--- config.mk ---
export PLATFORM = ihp-sg13g2
export DESIGN_NAME = vend_ctrl_multi
export DESIGN_NICKNAME = d
export VERILOG_FILES = /design/src/rtl/vend_pkg.sv /design/src/rtl/vend_change_unit.sv /design/src/rtl/vend_ctrl_multi.sv
export SDC_FILE = /design/constraint.sdc
export NUM_CORES = 1
export LEC_CHECK = 0
export BUFFER_PORTS_ARGS = -buffer_cell sg13g2_buf_2
export CORE_MARGIN = 24
export CORE_UTILIZATION = 41
export CTS_CLUSTER_SIZE = 5
export DETAILED_ROUTE_END_ITERATION = 7
export PLACE_DENSITY = 0.62
export SYNTH_ARGS = -nofsm -noshare
export SYNTH_HDL_FRONTEND = slang
export SYNTH_HIERARCHICAL = 1
export SYNTH_SLANG_ARGS = --single-unit
--- constraint.sdc ---
create_clock -name clk -period 2.52 [get_ports clk]
set_input_delay 0.252 -clock clk [delete_from_list [all_inputs] [get_ports clk]]
set_output_delay 0.252 -clock clk [all_outputs]
set_load 0.02 [all_outputs]
--- src/rtl/vend_pkg.sv ---
// Shared definitions for the multi-slot vending controller: coin encodings,
// controller states and the coin denomination helpers.
package vend_pkg;

  localparam logic [2:0] COIN_5   = 3'd0;
  localparam logic [2:0] COIN_10  = 3'd1;
  localparam logic [2:0] COIN_25  = 3'd2;
  localparam logic [2:0] COIN_50  = 3'd3;
  localparam logic [2:0] COIN_100 = 3'd4;

  typedef enum logic [1:0] {
    ST_IDLE,
    ST_CREDIT,
    ST_VEND,
    ST_CHANGE
  } state_e;

  // Cents for a coin code; codes 5..7 are not coins and are worth nothing.
  function automatic logic [7:0] coin_value(input logic [2:0] code);
    case (code)
      COIN_5:   return 8'd5;
      COIN_10:  return 8'd10;
      COIN_25:  return 8'd25;
      COIN_50:  return 8'd50;
      COIN_100: return 8'd100;
      default:  return 8'd0;
    endcase
  endfunction

  // Greedy choice: the largest denomination that does not exceed amt.
  function automatic logic [2:0] largest_coin(input logic [31:0] amt);
    if (amt >= 32'd100)     return COIN_100;
    else if (amt >= 32'd50) return COIN_50;
    else if (amt >= 32'd25) return COIN_25;
    else if (amt >= 32'd10) return COIN_10;
    else                    return COIN_5;
  endfunction

endpackage

--- src/rtl/vend_change_unit.sv ---
// Greedy change dispenser: loads an amount, offers one coin at a time on a
// ready/valid handshake and flags the transfer that empties the amount.
module vend_change_unit
  import vend_pkg::*;
#(
  parameter int AMT_W = 10
) (
  input  logic             clk,
  input  logic             reset,
  input  logic             load,
  input  logic [AMT_W-1:0] load_amt,
  input  logic             coin_out_ready,
  output logic             coin_out_valid,
  output logic [2:0]       coin_out_code,
  output logic [AMT_W-1:0] amt_next,
  output logic             done
);

  logic [AMT_W-1:0] amt_q, amt_d;
  logic             valid_q, valid_d;
  logic [2:0]       code_q, code_d;

  // NOTE: every signal written in an always_comb gets a default first, so no
  // path leaves it unassigned and no latch is inferred.
  always_comb begin
    amt_next = amt_q;
    if (valid_q && coin_out_ready) begin
      amt_next = amt_q - AMT_W'(coin_value(code_q));
    end
    done    = valid_q && coin_out_ready && (amt_next == '0);
    amt_d   = load ? load_amt : amt_next;
    valid_d = (amt_d != '0);
    // Code is recomputed from an unchanged amount while stalled, so it holds.
    code_d  = valid_d ? largest_coin(32'(amt_d)) : COIN_5;
  end

  always_ff @(posedge clk) begin
    if (reset) begin
      amt_q   <= '0;
      valid_q <= 1'b0;
      code_q  <= COIN_5;
    end else begin
      amt_q   <= amt_d;
      valid_q <= valid_d;
      code_q  <= code_d;
    end
  end

  assign coin_out_valid = valid_q;
  assign coin_out_code  = code_q;

endmodule

--- src/rtl/vend_ctrl_multi.sv ---
// Multi-slot vending controller: credit FSM, price/stock tables, inactivity
// timeout and hand-off to the change dispenser. All outputs are registered.
module vend_ctrl_multi
  import vend_pkg::*;
#(
  parameter int NUM_SLOTS   = 8,
  parameter int SEL_W       = $clog2(NUM_SLOTS),
  parameter int AMT_W       = 10,
  parameter int MAX_CREDIT  = 500,
  parameter int STOCK_W     = 4,
  parameter int TIMEOUT_CYC = 1000
) (
  input  logic               clk,
  input  logic               reset,
  input  logic               coin_valid,
  input  logic [2:0]         coin_code,
  input  logic               sel_valid,
  input  logic [SEL_W-1:0]   sel_idx,
  input  logic               cancel,
  input  logic               price_we,
  input  logic [SEL_W-1:0]   price_idx,
  input  logic [AMT_W-1:0]   price_data,
  input  logic               restock_we,
  input  logic [SEL_W-1:0]   restock_idx,
  input  logic [STOCK_W-1:0] restock_qty,
  input  logic               coin_out_ready,
  output logic [AMT_W-1:0]   credit,
  output logic               coin_reject,
  output logic               vend_valid,
  output logic [SEL_W-1:0]   vend_idx,
  output logic               sold_out,
  output logic               insufficient,
  output logic               coin_out_valid,
  output logic [2:0]         coin_out_code,
  output logic               busy
);

  localparam int CNT_W = $clog2(TIMEOUT_CYC + 1);
  localparam logic [SEL_W:0] NUM_SLOTS_W = (SEL_W + 1)'(NUM_SLOTS);

  state_e             state_q, state_d;
  logic [AMT_W-1:0]   credit_q, credit_d;
  logic [AMT_W-1:0]   price_q [NUM_SLOTS];
  logic [AMT_W-1:0]   price_d [NUM_SLOTS];
  logic [STOCK_W-1:0] stock_q [NUM_SLOTS];
  logic [STOCK_W-1:0] stock_d [NUM_SLOTS];
  logic [CNT_W-1:0]   cnt_q, cnt_d;
  logic [SEL_W-1:0]   vend_idx_q, vend_idx_d;
  logic [AMT_W-1:0]   vend_price_q, vend_price_d;
  logic               coin_reject_q, coin_reject_d;
  logic               vend_valid_q, vend_valid_d;
  logic               sold_out_q, sold_out_d;
  logic               insufficient_q, insufficient_d;
  logic               busy_q, busy_d;

  logic [AMT_W-1:0]   coin_val, sel_price, chg_amt, chg_amt_next;
  logic [STOCK_W-1:0] sel_stock;
  logic               coin_ok, sel_in_range, chg_load, chg_done;

  // NOTE: always_comb uses blocking '=' so later statements see earlier
  // results (e.g. credit_d in VEND); flops take only non-blocking '<='.
  always_comb begin
    state_d        = state_q;
    credit_d       = credit_q;
    price_d        = price_q;
    stock_d        = stock_q;
    cnt_d          = cnt_q;
    vend_idx_d     = vend_idx_q;
    vend_price_d   = vend_price_q;
    coin_reject_d  = 1'b0;
    vend_valid_d   = 1'b0;
    sold_out_d     = 1'b0;
    insufficient_d = 1'b0;
    chg_load       = 1'b0;
    chg_amt        = credit_q;

    coin_val     = AMT_W'(coin_value(coin_code));
    coin_ok      = (coin_val != '0) &&
                   (({1'b0, credit_q} + {1'b0, coin_val}) <= (AMT_W + 1)'(MAX_CREDIT));
    sel_in_range = ({1'b0, sel_idx} < NUM_SLOTS_W);
    sel_price    = '0;
    sel_stock    = '0;
    if (sel_in_range) begin
      sel_price = price_q[sel_idx];
      sel_stock = stock_q[sel_idx];
    end

    case (state_q)
      ST_IDLE: begin
        if (coin_valid) begin
          if (coin_ok) begin
            credit_d = credit_q + coin_val;
            state_d  = ST_CREDIT;
            cnt_d    = '0;
          end else begin
            coin_reject_d = 1'b1;
          end
        end
      end
      // Same-cycle priority: cancel, then selection, then coin.
      ST_CREDIT: begin
        if (cancel) begin
          coin_reject_d = coin_valid;
          state_d       = ST_CHANGE;
          chg_load      = 1'b1;
        end else if (sel_valid) begin
          coin_reject_d = coin_valid;
          cnt_d         = '0;
          if (!sel_in_range || sel_stock == '0 || sel_price == '0) begin
            sold_out_d = 1'b1;
          end else if (credit_q < sel_price) begin
            insufficient_d = 1'b1;
          end else begin
            state_d      = ST_VEND;
            vend_valid_d = 1'b1;
            vend_idx_d   = sel_idx;
            vend_price_d = sel_price;
          end
        end else if (coin_valid && coin_ok) begin
          credit_d = credit_q + coin_val;
          cnt_d    = '0;
        end else begin
          coin_reject_d = coin_valid;
          if (cnt_q == CNT_W'(TIMEOUT_CYC - 1)) begin
            state_d  = ST_CHANGE;
            chg_load = 1'b1;
          end else begin
            cnt_d = cnt_q + CNT_W'(1);
          end
        end
      end
      ST_VEND: begin
        coin_reject_d = coin_valid;
        credit_d      = credit_q - vend_price_q;
        if (stock_q[vend_idx_q] != '0) begin
          stock_d[vend_idx_q] = stock_q[vend_idx_q] - STOCK_W'(1);
        end
        if (credit_d != '0) begin
          state_d  = ST_CHANGE;
          chg_load = 1'b1;
          chg_amt  = credit_d;
        end else begin
          state_d = ST_IDLE;
        end
      end
      ST_CHANGE: begin
        coin_reject_d = coin_valid;
        credit_d      = chg_amt_next;
        if (chg_done) state_d = ST_IDLE;
      end
      default: state_d = ST_IDLE;
    endcase

    // Applied after the vend decrement so a same-cycle restock wins.
    if (price_we && ({1'b0, price_idx} < NUM_SLOTS_W)) begin
      price_d[price_idx] = price_data;
    end
    if (restock_we && ({1'b0, restock_idx} < NUM_SLOTS_W)) begin
      stock_d[restock_idx] = restock_qty;
    end

    busy_d = (state_d != ST_IDLE);
  end

  always_ff @(posedge clk) begin
    if (reset) begin
      state_q        <= ST_IDLE;
      credit_q       <= '0;
      // NOTE: the tables are small flop arrays, not RAM, and must read as
      // empty after reset, so they are cleared like any other register.
      price_q        <= '{default: '0};
      stock_q        <= '{default: '0};
      cnt_q          <= '0;
      vend_idx_q     <= '0;
      vend_price_q   <= '0;
      coin_reject_q  <= 1'b0;
      vend_valid_q   <= 1'b0;
      sold_out_q     <= 1'b0;
      insufficient_q <= 1'b0;
      busy_q         <= 1'b0;
    end else begin
      state_q        <= state_d;
      credit_q       <= credit_d;
      price_q        <= price_d;
      stock_q        <= stock_d;
      cnt_q          <= cnt_d;
      vend_idx_q     <= vend_idx_d;
      vend_price_q   <= vend_price_d;
      coin_reject_q  <= coin_reject_d;
      vend_valid_q   <= vend_valid_d;
      sold_out_q     <= sold_out_d;
      insufficient_q <= insufficient_d;
      busy_q         <= busy_d;
    end
  end

  vend_change_unit #(
    .AMT_W (AMT_W)
  ) u_change (
    .clk            (clk),
    .reset          (reset),
    .load           (chg_load),
    .load_amt       (chg_amt),
    .coin_out_ready (coin_out_ready),
    .coin_out_valid (coin_out_valid),
    .coin_out_code  (coin_out_code),
    .amt_next       (chg_amt_next),
    .done           (chg_done)
  );

  assign credit       = credit_q;
  assign coin_reject  = coin_reject_q;
  assign vend_valid   = vend_valid_q;
  assign vend_idx     = vend_idx_q;
  assign sold_out     = sold_out_q;
  assign insufficient = insufficient_q;
  assign busy         = busy_q;

endmodule

==> results.json, run 1 <==
{
  "core_mm2": 0.05096,
  "routed_via_density": 6.064,
  "arrival_ps": 2860,
  "violations": "fanout limit, setup timing",
  "layout.nets": 1893,
  "wl_per_cell_um": 25.04,
  "crit_chain": "buf_8 -> o21ai_1 -> a21oi_1 -> a22oi_1 -> buf_2 -> nor4_2 -> a21oi_2 -> a221oi_1 -> or2_1 -> nand3_1 -> nand3_1 -> buf_8 -> buf_8 -> nor2b_1 -> o21ai_1 -> nand3_1 -> nor2b_1 -> a21o_1 -> o21ai_1 -> nand3b_1 -> a21oi_2",
  "start_util_pct": 42.01,
  "syn_to_final_growth_pct": 19.28,
  "postLayoutCellArea_mm2": 0.02553,
  "hold_violations": 0,
  "maxCapViolCount": 0,
  "grt_overflow_total": 0,
  "critPathCaptureType": "register",
  "rr_startpoint": "credit[2]$_SDFFE_PP0P_",
  "period_share_pct": 103.4,
  "clock_path_buffers": 3,
  "p_int_uw": 7098,
  "path_delay_family": "simple AND/OR/NAND/NOR gates",
  "min_path_cells": 3,
  "tightest_slew_ps": 551.5,
  "final_max_slew_viol_count": 0,
  "first_pass_iters": 5,
  "multi_input_area_mm2": 0.01174,
  "status": "complete, but fails checks",
  "ir_drop_v": 0.01961,
  "setup_viol": 3,
  "r2r_slack_ps": -90,
  "clock-root-buffer": "buf_8",
  "die_h_um": 276.5,
  "seqPwrFrac_pct": 40.4,
  "grt_pass1_wl_um": 74080,
  "syn_area_mm2": 0.02141,
  "drtIter0Drc": 727,
  "p_comb_share_pct": 31.2,
  "wirelength_um": 46680,
  "place_area_mm2": 0.02354,
  "p_per_area_mw_per_mm2": 389.7,
  "drc_errors": 0,
  "drv_fanout": 1,
  "htreeDepth": 5,
  "cp.buffers_inverters": 4,
  "taps": 0,
  "clockPowerShare_pct": 28.3,
  "cts_tree": "done",
  "p_leak_uw": 1.698,
  "place_hpwl_um": 36420,
  "ys_ff_latch": 166,
  "synth_area_leaders": "dfrbpq_1 38%, nand2_1 7.6%, mux2_1 5.8%, a21oi_1 5.5%, mux4_1 4.5%",
  "period_minus_slack_ps": 2606,
  "crit_fanout": 8,
  "yosys.area.top_type": "dfrbpq_1",
  "cts_hold_buf": 0,
  "synthFlopType": "dfrbpq_1",
  "worstHoldStart": "coin_valid",
  "dieWidth_um": 276.5,
  "path_clk_slew_ps": 30,
  "rsz0062_at_grt": "yes",
  "antenna_found_initial": 0,
  "die_area_mm2": 0.07645,
  "io_pins": 56,
  "startpoint_type": "register",
  "syn_avg_cell_area_um2": 14.67,
  "ys_warn_count": 4,
  "worst_slack_ps": -85.88,
  "track_usage_pct": 8.010,
  "regArea_mm2": 0.008139,
  "io_buffer_count": 55,
  "synth.top_cell.area_share_pct": 37.99,
  "r2r_cells": 21,
  "grt_max_degree": 17,
  "vias": 11300,
  "max_slew_margin_pct": 78.01,
  "clock_latency_ps": 370,
  "numCtsBuffers": 49,
  "gp_congestion": 0.4786,
  "ys_types": 45,
  "fill_cells": 3060,
  "power.share.switching_pct": 28.65,
  "antenna_left": 0,
  "grt_pass1_vias": 11240,
  "setup.worst_path.class": "reg2reg",
  "fmax_ghz": 0.3837,
  "critPathMaxStageDelay_ps": 220,
  "layout_commonest_cell": "buf_1",
  "slowest_stage": "dfrbpq_2",
  "diodes": 0,
  "timing.rr.end": "u_change/coin_out_code[0]$_SDFF_PP0_",
  "final_cell_mix": "225 x buf_1, 222 x nand2_1, 166 x tiehi, 162 x dfrbpq_1, 127 x a21oi_1",
  "p_switching_uw": 2850,
  "clock-sinks": 166,
  "syn_inst": 1459,
  "hold_end": "coin_reject$_SDFF_PP0_",
  "required_ps": 2770,
  "skew_ps": 8.560,
  "hold_path_class": "in2reg",
  "power_uw": 9950,
  "ys_seq_area_share_pct": 37.99,
  "final_layout_size_suffix_gt1_share_pct": 10.03,
  "rows": 59
}
[per-layer routing]
layer,share of wire (%),up-vias,track usage (%),wire (µm)
Metal1,-,5853,-,-
Metal2,53,5147,20.11,24570
Metal3,44,301,12.68,20340
Metal4,3.8,2,0,1765
Metal5,0.011,-,0,5
[worst max-delay path by stage]
stage	end	slack (ps)	start	cells past startpoint
final	u_change/coin_out_code[0]$_SDFF_PP0_	-90	credit[2]$_SDFFE_PP0P_	21
after global routing	u_change/coin_out_code[0]$_SDFF_PP0_	-330	credit[2]$_SDFFE_PP0P_	21
after CTS	u_change/coin_out_code[0]$_SDFF_PP0_	-1	credit[2]$_SDFFE_PP0P_	20
after detailed placement	u_change/coin_out_code[2]$_SDFF_PP0_	-260	coin_code[0]	22
after global placement	u_change/coin_out_code[2]$_SDFF_PP0_	-140	coin_code[0]	22
after floorplan	u_change/coin_out_code[0]$_SDFF_PP0_	-40	credit[0]$_SDFFE_PP0P_	20
[power groups by stage]
stage | registers [µW] | logic (µW) | clock network (µW)
5_1_grt | 4050 | 3420 | 2970
6_report | 4020 | 3110 | 2820
3_5_place_dp | 4050 | 2870 | 0
3_3_place_gp | 4050 | 2830 | 0
2_1_floorplan | 4010 | 2010 | 0
4_1_cts | 4020 | 2980 | 2860
[cell families (layout without fill, tap and decap cells)]
group	after synthesis	count (layout)	synth area share (%)
AND/OR/NAND/NOR	700	700	28.16
AO/OA/AOI/OAI	289	289	13.69
buffers and inverters	174	415	7.442
flip-flops	166	166	37.99
multiplexers	96	96	10.49
XOR/XNOR	32	32	2.170
other	2	166	0.06781
[metrics by stage]
stage / hold WS (ps) / setup WS, ps / setup TNS [ps] / cells / util (%)
detailed placement: 289.6 / -255.3 / -866.0 / 1765 / 46.20
global route: 39.01 / -334.5 / -1352 / 1864 / 50.11
global placement: 285.7 / -137.3 / -412.1 / 1765 / 46.20
finish: 63.60 / -85.88 / -179.0 / 1864 / 50.11
floorplan: 275.7 / -44.16 / -44.16 / 1623 / -
CTS: 35.39 / -1.496 / -1.496 / 1850 / 49.79
[cell type report]
cell class                      instances  area share [%]
Multi-Input combinational cell       1117           46.00
Tie cell                              166           4.718
Inverter                               40          0.9593
Sequential cell                       166           31.88
Timing Repair Buffer                  319           10.40
Clock inverter                          6          0.1279
Clock buffer                           50           5.919
[worst reg2reg max path: stages, from the launching register on]
cell,delay [ps]
dfrbpq_2,220
buf_8,100
o21ai_1,70
a21oi_1,90
a22oi_1,150
buf_2,130
nor4_2,140
a21oi_2,70
a221oi_1,200
or2_1,130
nand3_1,140
nand3_1,100
buf_8,110
buf_8,70
nor2b_1,30
o21ai_1,40
nand3_1,180
nor2b_1,110
a21o_1,120
o21ai_1,90
nand3b_1,130
a21oi_2,70
[what timing repair did]
item / 4_1_cts / 5_1_grt
setup buffers: 31 / 22
setup endpoints to repair: 4 / 24
pin swaps: 26 / 31
resized for setup: 14 / 11
[flip-flops by register name, summed over array words and instances, names as in the netlist]
| register | cells |
|---|---|
| u_change/coin_out_valid | 1 |
| insufficient | 1 |
| u_change/coin_out_code | 3 |
| credit | 10 |
| coin_reject | 1 |
| busy | 1 |
| cnt_q | 10 |
| stock_q | 32 |
| vend_idx | 3 |
| vend_price_q | 10 |
| sold_out | 1 |
| u_change/amt_q | 10 |
| vend_valid | 1 |
| state_q | 2 |
| price_q | 80 |
[cell usage after synthesis (2+ instances only)]
| cell type | number |
|---|---|
| a21o_1 | 30 |
| a21oi_1 | 130 |
| a21oi_2 | 7 |
| a221oi_1 | 22 |
| a22oi_1 | 20 |
| and2_1 | 35 |
| and3_1 | 7 |
| and4_1 | 6 |
| buf_1 | 86 |
| buf_2 | 18 |
| buf_4 | 17 |
| buf_8 | 12 |
| dfrbpq_1 | 166 |
| inv_1 | 35 |
| inv_2 | 4 |
| mux2_1 | 69 |
| mux2_2 | 2 |
| mux4_1 | 25 |
| nand2_1 | 224 |
| nand2_2 | 2 |
| nand2b_1 | 46 |
| nand3_1 | 47 |
| nand3b_1 | 8 |
| nand4_1 | 23 |
| nor2_1 | 120 |
| nor2_2 | 3 |
| nor2b_1 | 35 |
| nor2b_2 | 3 |
| nor3_1 | 67 |
| nor4_1 | 32 |
| o21ai_1 | 79 |
| or2_1 | 23 |
| or3_1 | 9 |
| or4_1 | 5 |
| tiehi | 2 |
| xnor2_1 | 21 |
| xor2_1 | 11 |
Power figures use the tool's default switching activity.
==> inputs of run 2 (changes only) <==
Settings changed: PLACE_DENSITY 0.62 to 0.6.
==> results.json, run 2 (synthesis gave the netlist of run 1 again) <==
{
  "status": "complete, but fails checks",
  "violations": "fanout limit, setup timing",
  "grt_max_degree": 17,
  "fmax_ghz": 0.3719,
  "largest_reg_flops": 80,
  "final_layout_size_suffix_gt1_share_pct": 10.57,
  "crit_chain": "buf_8 -> buf_1 -> nor2b_1 -> or2_1 -> o21ai_1 -> buf_2 -> a21oi_2 -> or3_1 -> a221oi_1 -> a21oi_2 -> buf_1 -> buf_1 -> buf_1 -> buf_1 -> buf_1 -> buf_2 -> nor3_2 -> or2_1 -> nor2_1 -> a21o_1 -> a21o_1 -> o21ai_1 -> buf_1 -> and2_1",
  "drtIter0Drc": 671,
  "track_usage_pct": 8.022,
  "regArea_mm2": 0.008141,
  "max_slew_margin_pct": 77.42,
  "wl_per_cell_um": 25.08,
  "fill_cells": 3024,
  "cts_hold_buf": 0,
  "antenna_left": 0,
  "grt_pass1_wl_um": 73820,
  "routed_via_density": 6.061,
  "die_area_mm2": 0.07645,
  "final_cell_mix": "233 x buf_1, 221 x nand2_1, 166 x tiehi, 161 x dfrbpq_1, 126 x a21oi_1",
  "final_max_slew_viol_count": 0,
  "timing.rr.end": "u_change/coin_out_code[2]$_SDFF_PP0_",
  "setup.worst_path.class": "reg2reg",
  "rows": 59,
  "hold_violations": 0,
  "clock-root-buffer": "buf_8",
  "clock_latency_ps": 370,
  "dp_slack_ps": -294.5,
  "wirelength_um": 46980,
  "vias": 11350,
  "path_clk_slew_ps": 30,
  "start_util_pct": 42.01,
  "grt_overflow_total": 0,
  "cp_common_cell": "buf_1",
  "io_pins": 56,
  "tightest_slew_ps": 566.2,
  "period_minus_slack_ps": 2689,
  "gp_congestion": 0.4775,
  "largest_register": "price_q",
  "rsz0062_at_grt": "yes",
  "slowest_stage": "dfrbpq_2",
  "critPathCaptureType": "register",
  "critPathMaxStageDelay_ps": 230,
  "layout.nets": 1901,
  "p_per_area_mw_per_mm2": 386.3,
  "arrival_ps": 2940,
  "rr_startpoint": "credit[2]$_SDFFE_PP0P_",
  "syn_to_final_growth_pct": 20.15,
  "place_area_mm2": 0.02371,
  "routed.top_layer": "Metal5",
  "r2r_cells": 24,
  "required_ps": 2780,
  "drc_errors": 0,
  "clock-sinks": 166,
  "clock_path_buffers": 3,
  "startpoint_type": "register",
  "crit_start": "credit[2]$_SDFFE_PP0P_",
  "top_regs": "price_q (80), stock_q (32)",
  "io_buffer_count": 55,
  "layout_commonest_cell": "buf_1",
  "r2r_slack_ps": -170,
  "grt_pass1_vias": 11270,
  "worst_slack_ps": -168.9,
  "antenna_found_initial": 0,
  "dieWidth_um": 276.5,
  "critPathCapture": "u_change/coin_out_code[2]$_SDFF_PP0_",
  "diodes": 0,
  "first_pass_iters": 5,
  "place_hpwl_um": 36540,
  "ir_drop_v": 0.009305,
  "numCtsBuffers": 49,
  "drv_fanout": 1,
  "multi_input_area_mm2": 0.01180,
  "maxCapViolCount": 0,
  "cts_tree": "done",
  "fin_setup_tns_ps": -534.0,
  "crit_fanout": 6,
  "wl_metal3_um": 19960,
  "taps": 0,
  "metal4_length_um": 1753,
  "skew_ps": 7.078,
  "htreeDepth": 5,
  "die_h_um": 276.5,
  "hold_path_class": "in2reg",
  "setup_viol": 4,
  "p_leak_uw": 1.692,
  "period_share_pct": 106.7,
  "core_mm2": 0.05096,
  "postLayoutCellArea_mm2": 0.02572,
  "drt-metal2-wl_um": 25250
}
==> run 2: what timing repair did <==
action                                  CTS  global route
gates resized for setup                  18            13
setup buffers                            30            15
pin swaps                                23            20
endpoints found under the setup margin    4            19
==> run 2: cell type report <==
type | count | area share, %
clock buffers | 51 | 5.905
clock inverters | 6 | 0.1270
inverters | 40 | 0.9524
multi-input cells | 1117 | 45.88
flip-flops and latches | 166 | 31.65
tie cells | 166 | 4.684
repair buffers | 327 | 10.80
==> run 2: worst min-delay path by stage <==
stage                                 startpoint                            to  slack [ps]  cells after the start
global route                               reset  u_change/amt_q[8]$_SDFF_PP0_          30                      2
detailed placement      price_q[15]$_SDFFE_PP0P_      price_q[15]$_SDFFE_PP0P_         290                      2
global placement        price_q[51]$_SDFFE_PP0P_      price_q[51]$_SDFFE_PP0P_         290                      2
finish                                     reset  u_change/amt_q[8]$_SDFF_PP0_          50                      2
CTS                                        reset  u_change/amt_q[8]$_SDFF_PP0_          30                      2
floorplan           vend_price_q[6]$_SDFFE_PP0P_  vend_price_q[6]$_SDFFE_PP0P_         280                      2
==> run 2: worst max-delay path: cells and delay by family (launching register included) <==
family                 cells  cell delay (ps)
and+or+nand+nor            7              650
AOI/OAI and AO/OA          7              870
DFF                        1              230
buffers and inverters     10              820
==> run 2: power by group <==
group          total, µW  internal, µW  switching, µW
clock               2790          1900            893
sequential          4010          3850            160
combinational       3130          1360           1770
total               9930          7110           2820
==> run 2: per-layer routing <==
layer | GRT usage [%] | vias up
Metal1 | - | 5858
Metal2 | 20.23 | 5189
Metal3 | 12.44 | 301
Metal4 | 0.2353 | 4
Metal5 | 0 | -
==> run 2: stage by stage <==
step                hold slack [ps]  instances  util, %  total power [µW]
floorplan                     275.7       1623        -              6021
global placement              285.4       1781    46.54              6904
detailed placement            290.1       1781    46.54              6936
CTS                           25.30       1868    50.28              9879
global route                  25.23       1873    50.47             10420
finish                        49.95       1873    50.47              9935
==> inputs of run 3 (changes only) <==
--- a/config.mk
+++ b/config.mk
@@ -12,4 +12,5 @@
 export DETAILED_ROUTE_END_ITERATION = 7
 export PLACE_DENSITY = 0.6
+export SETUP_SLACK_MARGIN = 0.05
 export SYNTH_ARGS = -nofsm -noshare
 export SYNTH_HDL_FRONTEND = slang
==> constraint.sdc (replaced) <==
create_clock -name clk -period 2.52 [get_ports clk]
set_input_delay 0.252 -clock clk [delete_from_list [all_inputs] [get_ports clk]]
set_output_delay 0.252 -clock clk [all_outputs]
set_load 0.005 [all_outputs]
==> results.json, run 3 (synthesis gave the netlist of run 1 again) <==
{
  "p_switching_uw": 2765,
  "dieWidth_um": 276.5,
  "worst_slack_ps": -64.55,
  "crit_cells": 22,
  "grt_max_degree": 17,
  "wl_metal3_um": 21120,
  "max_slew_margin_pct": 77.21,
  "clock_latency_ps": 370,
  "vias": 11140,
  "drv_fanout": 1,
  "place_hpwl_um": 36840,
  "period_share_pct": 102.6,
  "path_clk_slew_ps": 30,
  "layout_commonest_cell": "nand2_1",
  "min_path_cells": 3,
  "setup.worst_path.class": "reg2reg",
  "htreeDepth": 5,
  "clockPowerShare_pct": 28.5,
  "gp_congestion": 0.4888,
  "p_per_area_mw_per_mm2": 385.8,
  "critPathMaxStageDelay_ps": 200,
  "metal4_length_um": 1472,
  "status": "complete, but fails checks",
  "grt_pass1_wl_um": 73970,
  "crit_chain": "buf_2 -> inv_4 -> buf_4 -> a21oi_1 -> a22oi_1 -> buf_8 -> or4_1 -> and4_1 -> a221oi_1 -> or2_1 -> nand3_1 -> nand3_1 -> buf_8 -> buf_2 -> nor2b_2 -> o21ai_1 -> nand3_1 -> buf_2 -> o21ai_1 -> nand3_1 -> a21o_1 -> a21oi_2",
  "diodes": 0,
  "r2r_cells": 22,
  "die_h_um": 276.5,
  "final_layout_size_suffix_gt1_share_pct": 10.56,
  "slowest_stage": "or4_1",
  "crit_fanout": 7,
  "drt-metal2-wl_um": 24650,
  "skew_ps": 7.564,
  "multi_input_area_mm2": 0.01176,
  "setup_viol": 3,
  "first_pass_iters": 5,
  "dp_slack_ps": -198.0,
  "start_util_pct": 42.01,
  "power.share.switching_pct": 28.08,
  "regArea_mm2": 0.008143,
  "dpl.cell_count": 1774,
  "holdWs_ps": 92.77,
  "clock-root-buffer": "buf_8",
  "period_minus_slack_ps": 2585,
  "ir_drop_v": 0.009312,
  "final_cell_mix": "220 x nand2_1, 216 x buf_1, 166 x tiehi, 160 x dfrbpq_1, 127 x a21oi_1",
  "top_regs": "price_q (80), stock_q (32)",
  "critPathCaptureType": "register",
  "wirelength_um": 47250,
  "p_int_uw": 7082,
  "p_comb_share_pct": 30.8,
  "path_delay_family": "simple AND/OR/NAND/NOR gates",
  "cts_tree": "done",
  "final_max_slew_viol_count": 0,
  "io_pins": 56,
  "antenna_found_initial": 0,
  "track_usage_pct": 8.065,
  "core_mm2": 0.05096,
  "rsz0062_at_grt": "yes",
  "postLayoutCellArea_mm2": 0.02553,
  "routed_via_density": 6.001,
  "seqPwrFrac_pct": 40.7,
  "place_area_mm2": 0.02364,
  "clock-sinks": 166,
  "stdcell_count": 1856,
  "cp.buffers_inverters": 7,
  "antenna_left": 0,
  "grt_pass1_vias": 11130,
  "arrival_ps": 2830,
  "fmax_ghz": 0.3869,
  "die_area_mm2": 0.07645,
  "syn_to_final_growth_pct": 19.26,
  "clock_path_buffers": 3,
  "largest_register": "price_q",
  "startpoint_type": "register",
  "hold_path_class": "in2reg",
  "hold_violations": 0,
  "fill_cells": 3077,
  "grt_overflow_total": 0,
  "tightest_slew_ps": 571.5,
  "rows": 59,
  "numCtsBuffers": 49,
  "p_leak_uw": 1.697,
  "io_buffer_count": 55,
  "taps": 0,
  "violations": "fanout limit, setup timing",
  "required_ps": 2760,
  "largest_reg_flops": 80,
  "drtIter0Drc": 664,
  "maxCapViolCount": 0,
  "cp_common_cell": "nand3_1",
  "layout.nets": 1884,
  "drc_errors": 0,
  "wl_per_cell_um": 25.46,
  "cts_hold_buf": 0
}
## run 3: cell count changes in the layout (fill, tap and decap cells not counted), moves of 2 or more
cell	previous run	this run
buf_1	233	216
buf_2	77	81
nor4_1	26	30
nor4_2	7	3
buf_8	47	44
buf_4	5	3
## run 3: worst min-delay path, stage by stage
cell and delay [ps]:
buf_2 80, inv_1 50, nor3_1 50
## run 3: worst paths after layout
path                            startpoint                                    to  slack, ps
setup / recovery    credit[2]$_SDFFE_PP0P_  u_change/coin_out_code[0]$_SDFF_PP0_        -60
hold / removal                  coin_valid                coin_reject$_SDFF_PP0_         90
setup reg to reg    credit[2]$_SDFFE_PP0P_  u_change/coin_out_code[0]$_SDFF_PP0_        -60
hold reg to reg   price_q[34]$_SDFFE_PP0P_              price_q[34]$_SDFFE_PP0P_        300
## run 3: metal layers
| metal | vias up | global-route usage (%) | share of wire [%] |
|---|---|---|---|
| Metal5 | - | 0 | 0.0021 |
| Metal4 | 2 | 0.1008 | 3.1 |
| Metal3 | 265 | 13.11 | 45 |
| Metal2 | 5043 | 19.72 | 52 |
| Metal1 | 5827 | - | - |
## run 3: through the flow
stage / TNS, ps / util [%] / power, µW
floorplan: -23.49 / - / 5975
global placement: -203.5 / 46.39 / 6852
detailed placement: -614.5 / 46.39 / 6875
CTS: -49.41 / 49.94 / 9799
global route: -1301 / 50.10 / 10350
finish: -118.3 / 50.10 / 9849
## run 3: timing repair
item	in CTS	in global routing
endpoints found under the setup margin	5	33
setup buffers	26	15
gates resized for setup	18	14
pin swaps	25	20
## run 3: layout make-up
class	instances	area share [%]
repair buffers	310	10.33
clock inverters	6	0.1279
multi-input cells	1117	46.05
inverters	40	0.9311
clock buffers	51	5.949
tie cells	166	4.719
flip-flops and latches	166	31.90
## run 3: power groups by stage
stage	combinational (µW)	clock (µW)	sequential, µW
floorplan	2020	0	3960
global placement	2810	0	4040
detailed placement	2830	0	4040
CTS	2930	2860	4020
global route	3340	2980	4030
finish	3040	2810	4000
